`config.mk`:
```
export PLATFORM = asap7
export DESIGN_NAME = store_packer
export DESIGN_NICKNAME = d
export VERILOG_FILES = /design/src/rtl/store_pkg.sv /design/src/rtl/store_lane_shifter.sv /design/src/rtl/store_packer.sv
export SDC_FILE = /design/constraint.sdc
export NUM_CORES = 1
export LEC_CHECK = 0
export BUFFER_PORTS_ARGS = -buffer_cell BUFx3_ASAP7_75t_R
export CAP_MARGIN = 20
export CORE_MARGIN = 2
export CORE_UTILIZATION = 35
export CORNER = BC
export DETAILED_ROUTE_END_ITERATION = 10
export PLACE_DENSITY = 0.57
export SETUP_SLACK_MARGIN = 5.0
export SYNTH_ARGS = -nofsm -noshare
export SYNTH_HDL_FRONTEND = slang
export SYNTH_SLANG_ARGS = --single-unit
```
`constraint.sdc`:
```
# times in ps, capacitances in fF
create_clock -name clk -period 270 [get_ports clk]
set_input_delay 0 -clock clk [delete_from_list [all_inputs] [get_ports clk]]
set_output_delay 0 -clock clk [all_outputs]
set_load 1 [all_outputs]
```
`src/rtl/store_pkg.sv`:
```
// Shared types for the store packer: request size encoding and FSM states.
package store_pkg;

    localparam int LANES     = 4;
    localparam int WORD_BITS = 32;

    typedef enum logic [1:0] {
        SZ_B   = 2'b00,
        SZ_H   = 2'b01,
        SZ_W   = 2'b10,
        SZ_ILL = 2'b11
    } size_e;

    typedef enum logic [1:0] {
        IDLE   = 2'b00,
        BEAT1  = 2'b01,
        BEAT2  = 2'b10,
        FINISH = 2'b11
    } state_e;

endpackage

```
`src/rtl/store_lane_shifter.sv`:
```
// Combinational lane placement: byte enables and lane-positioned data for the
// first beat and, when the store crosses a word boundary, the spill-over beat.
module store_lane_shifter
    import store_pkg::*;
(
    input  logic [1:0]           offset,
    input  logic [WORD_BITS-1:0] wdata,
    input  size_e                size,
    output logic [LANES-1:0]     be1,
    output logic [WORD_BITS-1:0] data1,
    output logic [LANES-1:0]     be2,
    output logic [WORD_BITS-1:0] data2,
    output logic                 misaligned,
    output logic                 illegal
);

    logic [LANES-1:0]       base_be;
    logic [WORD_BITS-1:0]   keep;
    logic [2*LANES-1:0]     be_wide;
    logic [2*WORD_BITS-1:0] data_wide;

    always_comb begin
        base_be = '0;
        keep    = '0;
        case (size)
            SZ_B:    begin base_be = 4'b0001; keep = 32'h0000_00FF; end
            SZ_H:    begin base_be = 4'b0011; keep = 32'h0000_FFFF; end
            SZ_W:    begin base_be = 4'b1111; keep = 32'hFFFF_FFFF; end
            default: begin base_be = 4'b0000; keep = 32'h0000_0000; end
        endcase
        // Shift into a double-word window; the upper half is what spills past the word.
        be_wide   = {{LANES{1'b0}}, base_be} << offset;
        data_wide = {{WORD_BITS{1'b0}}, wdata & keep} << {offset, 3'b000};
    end

    assign be1        = be_wide[LANES-1:0];
    assign be2        = be_wide[2*LANES-1:LANES];
    assign data1      = data_wide[WORD_BITS-1:0];
    assign data2      = data_wide[2*WORD_BITS-1:WORD_BITS];
    assign misaligned = ((size == SZ_H) && (offset == 2'd3)) ||
                        ((size == SZ_W) && (offset != 2'd0));
    assign illegal    = (size == SZ_ILL);

endmodule

```
`src/rtl/store_packer.sv`:
```
// Store packer: turns SB/SH/SW requests into word-aligned bus beats with byte
// enables. Define STORE_PACKER_MISALIGNED_SPLIT_EN to split boundary-crossing stores.
module store_packer
    import store_pkg::*;
(
    input  logic                 clk,
    input  logic                 reset,
    input  logic                 req_valid,
    output logic                 req_ready,
    input  logic [31:0]          req_addr,
    input  logic [31:0]          req_wdata,
    input  logic [1:0]           req_size,
    output logic                 bus_valid,
    input  logic                 bus_ready,
    output logic [31:0]          bus_addr,
    output logic [31:0]          bus_wdata,
    output logic [LANES-1:0]     bus_be,
    output logic                 done,
    output logic                 err
);

`ifdef STORE_PACKER_MISALIGNED_SPLIT_EN
    localparam bit SPLIT_EN = 1'b1;
`else
    localparam bit SPLIT_EN = 1'b0;
`endif

    state_e             state;
    logic [LANES-1:0]   be1, be2, pend_be;
    logic [31:0]        data1, data2, pend_data;
    logic               misaligned, illegal, split_q;

    store_lane_shifter u_shifter (
        .offset     (req_addr[1:0]),
        .wdata      (req_wdata),
        .size       (size_e'(req_size)),
        .be1        (be1),
        .data1      (data1),
        .be2        (be2),
        .data2      (data2),
        .misaligned (misaligned),
        .illegal    (illegal)
    );

    always_ff @(posedge clk) begin
        if (reset) begin
            state     <= IDLE;
            req_ready <= 1'b1;
            bus_valid <= 1'b0;
            bus_addr  <= '0;
            bus_wdata <= '0;
            bus_be    <= '0;
            done      <= 1'b0;
            err       <= 1'b0;
            pend_be   <= '0;
            pend_data <= '0;
            split_q   <= 1'b0;
        end else begin
            done <= 1'b0;
            err  <= 1'b0;
            case (state)
                IDLE: begin
                    if (req_valid) begin
                        // Rejected requests never leave IDLE; err is the only trace.
                        if (illegal || (misaligned && !SPLIT_EN)) begin
                            err <= 1'b1;
                        end else begin
                            state     <= BEAT1;
                            req_ready <= 1'b0;
                            bus_valid <= 1'b1;
                            bus_addr  <= {req_addr[31:2], 2'b00};
                            bus_wdata <= data1;
                            bus_be    <= be1;
                            pend_be   <= be2;
                            pend_data <= data2;
                            split_q   <= misaligned && SPLIT_EN;
                        end
                    end
                end
                BEAT1: begin
                    if (bus_ready) begin
                        if (split_q) begin
                            state     <= BEAT2;
                            bus_addr  <= bus_addr + 32'd4;
                            bus_wdata <= pend_data;
                            bus_be    <= pend_be;
                        end else begin
                            state     <= FINISH;
                            done      <= 1'b1;
                            bus_valid <= 1'b0;
                            bus_addr  <= '0;
                            bus_wdata <= '0;
                            bus_be    <= '0;
                        end
                    end
                end
                BEAT2: begin
                    if (bus_ready) begin
                        state     <= FINISH;
                        done      <= 1'b1;
                        bus_valid <= 1'b0;
                        bus_addr  <= '0;
                        bus_wdata <= '0;
                        bus_be    <= '0;
                    end
                end
                FINISH: begin
                    state     <= IDLE;
                    req_ready <= 1'b1;
                    split_q   <= 1'b0;
                end
                default: begin
                    state     <= IDLE;
                    req_ready <= 1'b1;
                end
            endcase
        end
    end

endmodule

```
==> results of run 1 <==
## cells by family after synthesis
family | count (synthesis)
buf+inv | 126
flops | 72
other cells | 1
xor+xnor | 2
simple gates | 108
compound gates | 142
## final timing paths
kind	to	slack, ps
max	bus_addr[23]	32
min	done	1
max reg2reg	bus_addr[23]	32
min reg2reg	req_ready	35
## power groups by stage
stage	logic, mW	registers, mW	clock network (mW)
CTS	0.335	0.456	0.348
global placement	0.285	0.471	0
floorplan	0.206	0.469	0
detailed placement	0.286	0.471	0
global route	0.351	0.457	0.358
finish	0.335	0.456	0.344
## state kept, by name (all words and copies together) (netlist names)
register	cells
bus_wdata	32
bus_addr	30
bus_be	4
state	2
bus_valid	1
done	1
err	1
req_ready	1
## per-layer routing
metal	track usage	wire, um
M4	0.03065	190
M7	0	0
M5	0.03180	125
M3	0.1348	700
M2	0.1540	589
M6	0	0
## cell type report
| class | count | area [um2] | share of cell area |
|---|---|---|---|
| Sequential cell | 72 | 21.00 | 0.2692 |
| Inverter | 86 | 3.762 | 0.04823 |
| Multi-Input combinational cell | 252 | 25.68 | 0.3292 |
| Tie cell | 2 | 0.08748 | 0.001122 |
| Timing Repair Buffer | 281 | 22.72 | 0.2913 |
| Tap cell | 90 | 2.624 | 0.03365 |
| Clock buffer | 15 | 2.129 | 0.02729 |
## worst reg2reg max path, delay by kind of cell (launching register included)
kind	cells	stage delay (ps)
AO/OA/AOI/OAI	2	69
buffers and inverters	2	44
flip-flops	1	55
AND/OR/NAND/NOR	3	63
## timing repair
item / CTS / global route
hold buffers: 133 / 3
gates resized for setup: 0 / 0
hold endpoints to repair: 67 / 3
## layout by cell type, fill, tap and decap left out, types with 2 or more instances in the layout
master,Yosys,layout
AO221x1,8,8
AOI21x1,11,11
OAI21x1,3,3
AO21x1,30,30
BUFx4,0,9
OA211x2,12,12
BUFx2,30,137
BUFx4f,1,2
AND3x1,8,8
OA21x2,32,32
BUFx6f,5,2
BUFx3,4,143
AND2x2,61,61
AND4x1,7,7
DFFHQNx1,72,72
OR3x1,11,11
NOR2x1,2,2
INVx1,86,86
TIELOx1,1,2
BUFx12,0,2
AO32x1,46,46
NAND2x1,14,14
==> results by group, run 1 <==
Layout
  – Layout Area Growth over Synthesis: 44.80%
  – Fillers: 826
  – Core Util, Final: 0.5213
  – Final Non-Filler Cells: between 700 and 800
  – Share of cells above drive strength 1: 0.5749
  – Diodes inserted: 0
  – Final nets: about 770
  – Final instance area: between 70 and 80 um2

Detailed routing
  – Routed vias: 5076
  – Pre-Repair DR Iteration Count: 6
  – Final WL: between 1500 and 2000 um
  – DR WL/cell: around 2 um
  – Remaining DRCs: 0
  – Vias per cell: approximately 6.4
  – Routed Antenna Nets: 0
  – Drt initial violations: 154

Critical path
  – Setup crit end kind: flop
  – CP max stage cell: DFFHQNx1
  – Cell family with the largest share of critical-path delay: compound AO/OA/AOI/OAI gates
  – Reg2reg path depth: 7
  – Max FO, Critical Path: 24
  – Reg-to-Reg Start: state[0]
  – Crit-path max cell delay: approximately 55 ps
  – Worst path depth: 7
  – Buf+Inv Stages, Crit Path: 2
  – Critical path arrival: roughly 280 ps
  – Beginning of the critical path: state[0]
  – Crit-path cells: AND3x4 > OA211x2 > NOR3x2 > BUFx3 > AO32x1 > BUFx2 > AND2x2
  – Crit path launch type: flop
  – Req. time, crit path: 310 ps
  – Critical path class: reg -> reg

STA
  – Slew Limit Fails: 0
  – WHS: 1.488 ps
  – Final setup viols: 0
  – Setup ws final: ~32 ps
  – Unrepaired setup endpoints after global routing: no
  – Max-slew headroom: 0.6641
  – Skew final: 2.293 ps
  – Fin Setup TNS: 0 ps
  – Endpoints failing hold: 0
  – Tmin final: 237.6 ps
  – F_max: between 4000 and 5000 MHz
  – Pin slew with the least headroom to its limit: ~110 ps
  – Final Cycle Share: 0.8798

Global route
  – Largest net degree at the start of global routing: 58
  – GR Overflow Total: 0
  – Global-route wire length before repair: about 2400 um
  – Vias in the first global route: about 4800
  – Gr usage total: 0.07174

Power
  – Maximum vdd drop: about 3.5 mV
  – Clock network fraction of design power: 0.303
  – Combinational share of power: 0.295
  – Switching Fraction: 0.2657
  – Pint: around 830 uW
  – PnR Total Power: roughly 1.1 mW
  – Reg power frac: 0.402
  – Pwr Density: 14560 nW/um2
  – P_leak: roughly 51 nW
  – Switching Power: around 300 uW

Yosys
  – Fraction of the mapped netlist area in adder cells: 0
  – Top cells by count, synth: 86 x INVx1, 72 x DFFHQNx1, 61 x AND2x2, 46 x AO32x1, 32 x OA21x2
  – Count leader, synth: INVx1
  – Share of the synthesized area in the top cell type: 0.3898
  – Syn avg cell area: ~0.12 um2
  – Cell area after synthesis: 53.86 um2
  – Synth cell types: 27
  – Synthesized netlist cell count: about 450
  – Largest cells by area after synthesis: DFFHQNx1 39%, AO32x1 10%, AND2x2 9.9%
  – Ys async rst share: 0
  – Synthesis warning total: 1
  – Prevailing post-synth register cell: DFFHQNx1
  – Post-synthesis simple-gate area fraction: 0.1838
  – Seq/Total Area, Yosys: 0.3898
  – Complex-gate fraction of the synthesized area: 0.2870
  – Biggest area consumer among synthesized cells: DFFHQNx1
  – #FFs+latches synth: between 70 and 80
  – Combinational family with the most area after synthesis: compound AO/OA/AOI/OAI gates
  – Xor and xnor area share after synthesis: 0.005956

Outcome
  – Status: finished clean

Placement
  – Hpwl dp: roughly 1200 um
  – Dpl ws: approximately 44 ps
  – Port bufs: 139
  – Placed instance area: approximately 66 um2
  – GP Congestion: 0.5738
  – Dpl cells: approximately 650

CTS
  – CTS Buf Count: 9
  – Max Root-Sink Buffers: 2
  – Root Buffer: BUFx4
  – Clock slew seen by the registers of the worst setup and hold paths: around 17 ps
  – # clock sinks: between 70 and 80
  – CTS tree: built
  – Post-CTS setup buffers: 0
  – Htree depth: 3
  – Clock Latency Late Sink: around 47 ps

Hold path
  – Hold Crit Start: bus_ready
  – Cell count of the worst hold path: 5
  – Hold Path Class: in -> reg

Die
  – Core ar.: about 150 um2
  – Die X: 16.40 um
  – Initial Utilization: 0.3600
  – DIE HEIGHT: around 16 um
  – Row count: 45
  – DIE AREA: about 270 um2
  – I/O pins: approximately 140

Run
  – Max-Cap Viols: 0
Power figures use the tool's default switching activity.
==> run 2: changes to the inputs <==
==> constraint.sdc (replaced) <==
# times in ps, capacitances in fF
create_clock -name clk -period 220 [get_ports clk]
set_input_delay 11 -clock clk [delete_from_list [all_inputs] [get_ports clk]]
set_output_delay 11 -clock clk [all_outputs]
set_load 1 [all_outputs]
==> run 2 against run 1 <==
Effect of this change:
- worst setup slack worse by 22 ps
- total power up 17%
- clock power up 11%
- critical endpoint is now bus_wdata[29]
- worst hold slack better by 0.51 ps
- register-to-register slack worse by 22 ps
- fmax up 13%
- highest routed layer unchanged
- core utilization down 2.1 points
- critical path type unchanged
- clock skew about the same
- flip-flop and latch count unchanged
- critical path depth down 2
==> results by group, run 2 (same netlist as run 1, synthesis figures left out) <==
Detailed routing
  – Routed vias: 4856 (-4.3%)
  – Remaining DRCs: 0 (unchanged)
  – Pre-Repair DR Iteration Count: 4 (-2)
  – Drt initial violations: 170 (+10%)
  – Final WL: 1562 um (-2.7%)
  – Vias per cell: 6.423 (+0.98%)
  – Routed Antenna Nets: 0 (unchanged)
  – DR WL/cell: 2.066 um (+2.7%)

STA
  – F_max: 4767 MHz (+13%)
  – Pin slew with the least headroom to its limit: 85.73 ps (-21.76 ps)
  – Unrepaired setup endpoints after global routing: yes
  – Final Cycle Share: 0.9534 (+0.07362)
  – WHS: 1.994 ps (+0.5060 ps)
  – Fin Setup TNS: 0 ps (unchanged)
  – Tmin final: 209.8 ps (-27.80 ps)
  – Skew final: 2.312 ps (+0.01872 ps)
  – Endpoints failing hold: 0 (unchanged)
  – Slew Limit Fails: 0 (unchanged)
  – Final setup viols: 0 (unchanged)
  – Max-slew headroom: 0.7321 (+0.06801)

Die
  – Core ar.: 149.6 um2 (unchanged)
  – Initial Utilization: 0.3600 (unchanged)
  – Die X: 16.40 um (unchanged)
  – DIE AREA: 269.1 um2 (unchanged)
  – DIE HEIGHT: 16.40 um (unchanged)
  – Row count: 45 (unchanged)
  – I/O pins: 142 (unchanged)

Hold path
  – Hold Crit Start: req_wdata[27]
  – Cell count of the worst hold path: 4 (-1)
  – Hold Path Class: in -> reg
  – WHS Endpoint: bus_wdata[27]

Layout
  – Final Non-Filler Cells: 756 (-5.3%)
  – Biggest register: bus_wdata
  – Fillers: 799 (-3.3%)
  – Final nets: 731 (-5.6%)
  – Final instance area: 74.78 um2 (-4.1%)
  – Multi-input logic area: 25.70 um2 (+0.11%)
  – Max reg flops: 32 (unchanged)
  – Diodes inserted: 0 (unchanged)
  – Commonest non-fill, non-tap cell in the layout: BUFx3
  – Sequential Area: 21.00 um2 (unchanged)
  – Layout Area Growth over Synthesis: 38.85%
  – Share of cells above drive strength 1: 0.5480 (-0.02681)
  – Commonest cells after routing, fill and taps aside: 151 x BUFx3, 86 x INVx1, 86 x BUFx2
  – Largest registers: bus_wdata x32, bus_addr x30, bus_be x4

Critical path
  – Reg-to-Reg Start: state[0]
  – Critical path class: reg -> reg
  – FF-to-FF End: bus_wdata[29]
  – Flop2flop setup slack: 10 ps (-22 ps)
  – Req. time, crit path: 267 ps (-43 ps)
  – Crit path launch type: flop
  – Setup crit end kind: flop
  – Critical path arrival: 256 ps (-21 ps)
  – Max FO, Critical Path: 26 (+8.3%)
  – Reg2reg path depth: 5 (-2)

Power
  – Pwr Density: 17820 nW/um2 (+22%)
  – Maximum vdd drop: 6.048 mV (+72%)
  – P_leak: 48.95 nW (-4.0%)

Placement
  – Port bufs: 139 (unchanged)
  – GP Congestion: 0.5533 (-3.6%)
  – Hpwl dp: 1179 um (+0.32%)
  – Dpl cells: 655 (+1.2%)
  – Placed instance area: 66.65 um2 (+1.1%)

CTS
  – CTS Buf Count: 9 (unchanged)
  – Clock slew seen by the registers of the worst setup and hold paths: 18 ps (about the same)
  – Htree depth: 3 (unchanged)
  – CTS tree: built
  – Clock Latency Late Sink: 47 ps (about the same)
  – # clock sinks: 72 (unchanged)
  – Root Buffer: BUFx4
  – Max Root-Sink Buffers: 2 (unchanged)

Global route
  – Vias in the first global route: 4559 (-4.1%)
  – Gr usage total: 0.07050 (-0.001240)
  – Grt M4 use: 0.03713 (+0.006483)
  – M2 GRT Util: 0.1506 (-0.003483)
  – Grt peak-use layer: M2
  – GR Overflow Total: 0 (unchanged)
  – Global-route wire length before repair: 2411 um (-1.5%)
  – Largest net degree at the start of global routing: 39 (-33%)
  – GR Util M3: 0.1283 (-0.006521)

Outcome
  – Status: finished clean

Run
  – Max-Cap Viols: 0 (unchanged)
## run 2: timing repair
action,in CTS,in global routing
setup endpoints to repair,0,12
resized for setup,0,1
setup buffers,0,0
hold endpoints to repair,43,3
hold buffers,82,3
## run 2: critical path: stages (launching register included)
cell      delay, ps
DFFHQNx1         48
AND3x4           24
OA211x2          37
OR3x4            49
OA21x2           27
OA21x2           13
## run 2: power by group
| part | internal, mW | switching (mW) | total, mW |
|---|---|---|---|
| Combinational | 0.215 | 0.178 | 0.393 |
| Clock | 0.194 | 0.188 | 0.382 |
| Sequential | 0.548 | 0.0109 | 0.558 |
## run 2: layout make-up
class / instances / share of cell area
clock inverters: 3 / 0.003314
tie cells: 2 / 0.001170
well taps: 90 / 0.03509
repair buffers: 238 / 0.2634
clock buffers: 13 / 0.02223
flip-flops and latches: 72 / 0.2808
multi-input cells: 252 / 0.3437
inverters: 86 / 0.05030
## run 2: how the worst max path moves through the flow
stage | startpoint | end | slack, ps | cells past startpoint
final | state[0] | bus_wdata[29] | 10 | 5
after global routing | state[0] | bus_be[0] | 4 | 5
after CTS | state[0] | bus_be[0] | 6 | 5
after detailed placement | state[0] | bus_be[0] | 2 | 5
after global placement | state[0] | bus_be[0] | 4 | 5
after floorplan | state[1] | bus_be[0] | 9 | 7
## run 2: through the flow
| stage | util | total power [mW] | worst slack (ps) |
|---|---|---|---|
| after global placement | 0.4455 | 0.9356 | 4.290 |
| after CTS | 0.4982 | 1.339 | 5.799 |
| after floorplan | - | 0.8289 | 8.711 |
| final | 0.4999 | 1.333 | 10.24 |
| after global routing | 0.4999 | 1.375 | 4.149 |
| after detailed placement | 0.4455 | 0.9372 | 1.795 |
## run 2: metal layers
layer | wire length (um) | vias to the layer above | share of wire
M6 | 0 | 0 | 0
M4 | 177 | 104 | 0.11
M1 | - | 1946 | -
M7 | 0 | - | 0
M2 | 589 | 2525 | 0.38
M3 | 681 | 281 | 0.44
M5 | 113 | 0 | 0.072
==> run 3: changes to the inputs <==
PLACE_DENSITY = 0.55   (was 0.57)
RECOVER_POWER = 25   (was default)
SYNTH_HIERARCHICAL = 1   (was default)
SYNTH_MINIMUM_KEEP_SIZE = 0   (was default)
clock period = 260 ps   (was 220 ps; I/O delays follow)
==> run 3 against run 2 <==
Effect of this change:
- cell count rose by 7.7%
- combinational power fell by 26%
- sequential power fell by 17%
- final area rose by 6.1%
- count of clock-buffer cells in the layout fell by 1
- synthesized cell count rose by 16%
- non-clock buffer count fell by 9
- fmax rose by 11%
- clock skew rose by 0.40 ps
- clock power fell by 25%
- worst setup slack improved by 61 ps
- critical path type unchanged
- critical endpoint is now bus_addr[26]
==> results by group, run 3 <==
CTS
  – CTS tree: built
  – Clock Latency Late Sink: 47 ps (about the same)
  – Post-CTS setup buffers: 0 (unchanged)
  – Max Root-Sink Buffers: 2 (unchanged)
  – Htree depth: 3 (unchanged)
  – # clock sinks: 72 (unchanged)
  – Clock slew seen by the registers of the worst setup and hold paths: 18 ps (about the same)
  – Root Buffer: BUFx4
  – CTS Buf Count: 9 (unchanged)

Critical path
  – Max FO, Critical Path: 49 (+88%)
  – Req. time, crit path: 300 ps (+34 ps)
  – Setup crit end kind: flop
  – Reg2reg path depth: 6 (+1)
  – Crit path launch type: flop
  – FF-to-FF End: bus_addr[26]
  – Critical path class: reg -> reg
  – Flop2flop setup slack: 71 ps (+61 ps)
  – Critical path arrival: 229 ps (-27 ps)
  – Reg-to-Reg Start: state[0]

STA
  – F_max: 5295 MHz (+11%)
  – Unrepaired setup endpoints after global routing: no
  – Max-slew headroom: 0.6746 (-0.05753)
  – WHS: 2.799 ps (+0.8053 ps)
  – Final setup viols: 0 (unchanged)
  – Fin Setup TNS: 0 ps (unchanged)
  – Pin slew with the least headroom to its limit: 104.1 ps (+18.41 ps)
  – Skew final: 2.709 ps (+0.3977 ps)
  – Endpoints failing hold: 0 (unchanged)
  – Final Cycle Share: 0.7264 (-0.2271)
  – Tmin final: 188.9 ps (-20.90 ps)
  – Slew Limit Fails: 0 (unchanged)

Placement
  – Hpwl dp: 1236 um (+4.8%)
  – Dpl cells: 718 (+9.6%)
  – Placed instance area: 72.33 um2 (+8.5%)
  – GP Congestion: 0.5413 (-2.2%)
  – Port bufs: 139 (unchanged)

Yosys
  – Net Count, Synth: 593
  – Syn avg cell area: 0.1165 um2 (-2.5%)
  – Cell area after synthesis: 60.92 um2 (+13%)
  – Synthesized netlist cell count: 523 (+16%)
  – Synthesis warning total: 33 (+32)

Detailed routing
  – DRT M2 WL: 696 um (+18%)
  – Routed Antenna Nets: 0 (unchanged)
  – M3 wire length: 739 um (+8.5%)
  – Routed vias: 5117 (+5.4%)
  – Vias per cell: 6.286 (-2.1%)
  – DR WL/cell: 2.029 um (-1.8%)
  – Drt initial violations: 111 (-35%)
  – Final WL: 1652 um (+5.8%)
  – M4 wire len: 137 um (-23%)
  – Pre-Repair DR Iteration Count: 3 (-1)
  – Remaining DRCs: 0 (unchanged)

Global route
  – Gr usage total: 0.06638 (-0.004118)
  – GR Overflow Total: 0 (unchanged)
  – Vias in the first global route: 4854 (+6.5%)
  – Global-route wire length before repair: 2561 um (+6.2%)
  – Largest net degree at the start of global routing: 50 (+28%)

Layout
  – Diodes inserted: 0 (unchanged)
  – Final nets: 783 (+7.1%)
  – Share of cells above drive strength 1: 0.4499 (-0.09819)
  – Layout Area Growth over Synthesis: 30.28%
  – Final instance area: 79.36 um2 (+6.1%)
  – Commonest cells after routing, fill and taps aside: 113 x BUFx2, 113 x BUFx3, 93 x AO21x1
  – Biggest register: bus_wdata
  – Max reg flops: 32 (unchanged)
  – Final Non-Filler Cells: 814 (+7.7%)
  – Largest registers: bus_wdata x32, bus_addr x30, bus_be x4

Hold path
  – Hold Path Class: in -> reg
  – Cell count of the worst hold path: 3 (-1)
  – Hold Crit Start: bus_ready
  – WHS Endpoint: done

Die
  – Initial Utilization: 0.3582 (-0.001847)
  – I/O pins: 142 (unchanged)
  – Die X: 17.19 um (+4.8%)
  – DIE AREA: 295.6 um2 (+9.8%)
  – DIE HEIGHT: 17.19 um (+4.8%)
  – Row count: 48 (+6.7%)
  – Core ar.: 170.1 um2 (+14%)

Power
  – P_leak: 49.87 nW (+1.9%)
  – PnR Total Power: 1.041 mW (-22%)
  – Maximum vdd drop: 3.810 mV (-37%)
  – Pwr Density: 13120 nW/um2 (-26%)

Outcome
  – Status: finished clean

Run
  – Max-Cap Viols: 0 (unchanged)
[run 3: cell count changes in the layout (fill, tap and decap cells not counted), sizes merged, moves of 17 or more]
cell / before / now
AND2: 61 / 29
AO21: 30 / 93
AO32: 46 / 8
AOI21: 11 / 67
NAND2: 14 / 67
OA21: 32 / 15
[run 3: how the worst max path moves through the flow]
stage                startpoint      endpoint  slack [ps]
floorplan           req_addr[0]     bus_valid          67
global placement    req_addr[1]     bus_valid          54
detailed placement  req_addr[1]     bus_valid          53
CTS                    state[1]  bus_addr[30]          77
global route           state[0]  bus_addr[30]          65
finish                 state[0]  bus_addr[26]          71
[run 3: cell type report]
type,count,area [um2]
multi-input cells,320,31.68
fillers,929,90.70
repair buffers,229,18.63
inverters,79,3.499
well taps,96,2.799
flip-flops and latches,72,21.00
clock buffers,12,1.341
clock inverters,4,0.3208
tie cells,2,0.08748
[run 3: per-layer routing]
layer,track usage,share of wire,vias up
M1,-,-,2083
M2,0.1497,0.42,2671
M3,0.1229,0.45,281
M4,0.02513,0.083,82
M5,0.02671,0.047,0
M6,0,0,0
M7,0,0,-
[run 3: metrics by stage]
step	worst slack, ps	util
floorplan	66.90	-
global route	65.43	0.4667
global placement	53.61	0.4253
detailed placement	52.89	0.4253
CTS	76.78	0.4677
finish	71.14	0.4667
[run 3: report_power, final]
| part | internal [mW] | total (mW) | leakage [nW] | switching (mW) |
|---|---|---|---|---|
| sequential | 0.449 | 0.462 | 11.8 | 0.0131 |
| clock | 0.131 | 0.288 | 1.27 | 0.156 |
| combinational | 0.142 | 0.292 | 36.8 | 0.150 |
[run 3: critical path: stages, from the launching register on]
cell      delay [ps]
DFFHQNx1          50
AND2x4            18
AND3x2            23
BUFx6f            26
NAND2x1           14
AOI21x1           11
BUFx2             15
[run 3: repair_timing]
item | in CTS | in global routing
endpoints found under the hold margin | 55 | 4
resized for setup | 0 | 0
hold buffers | 76 | 4
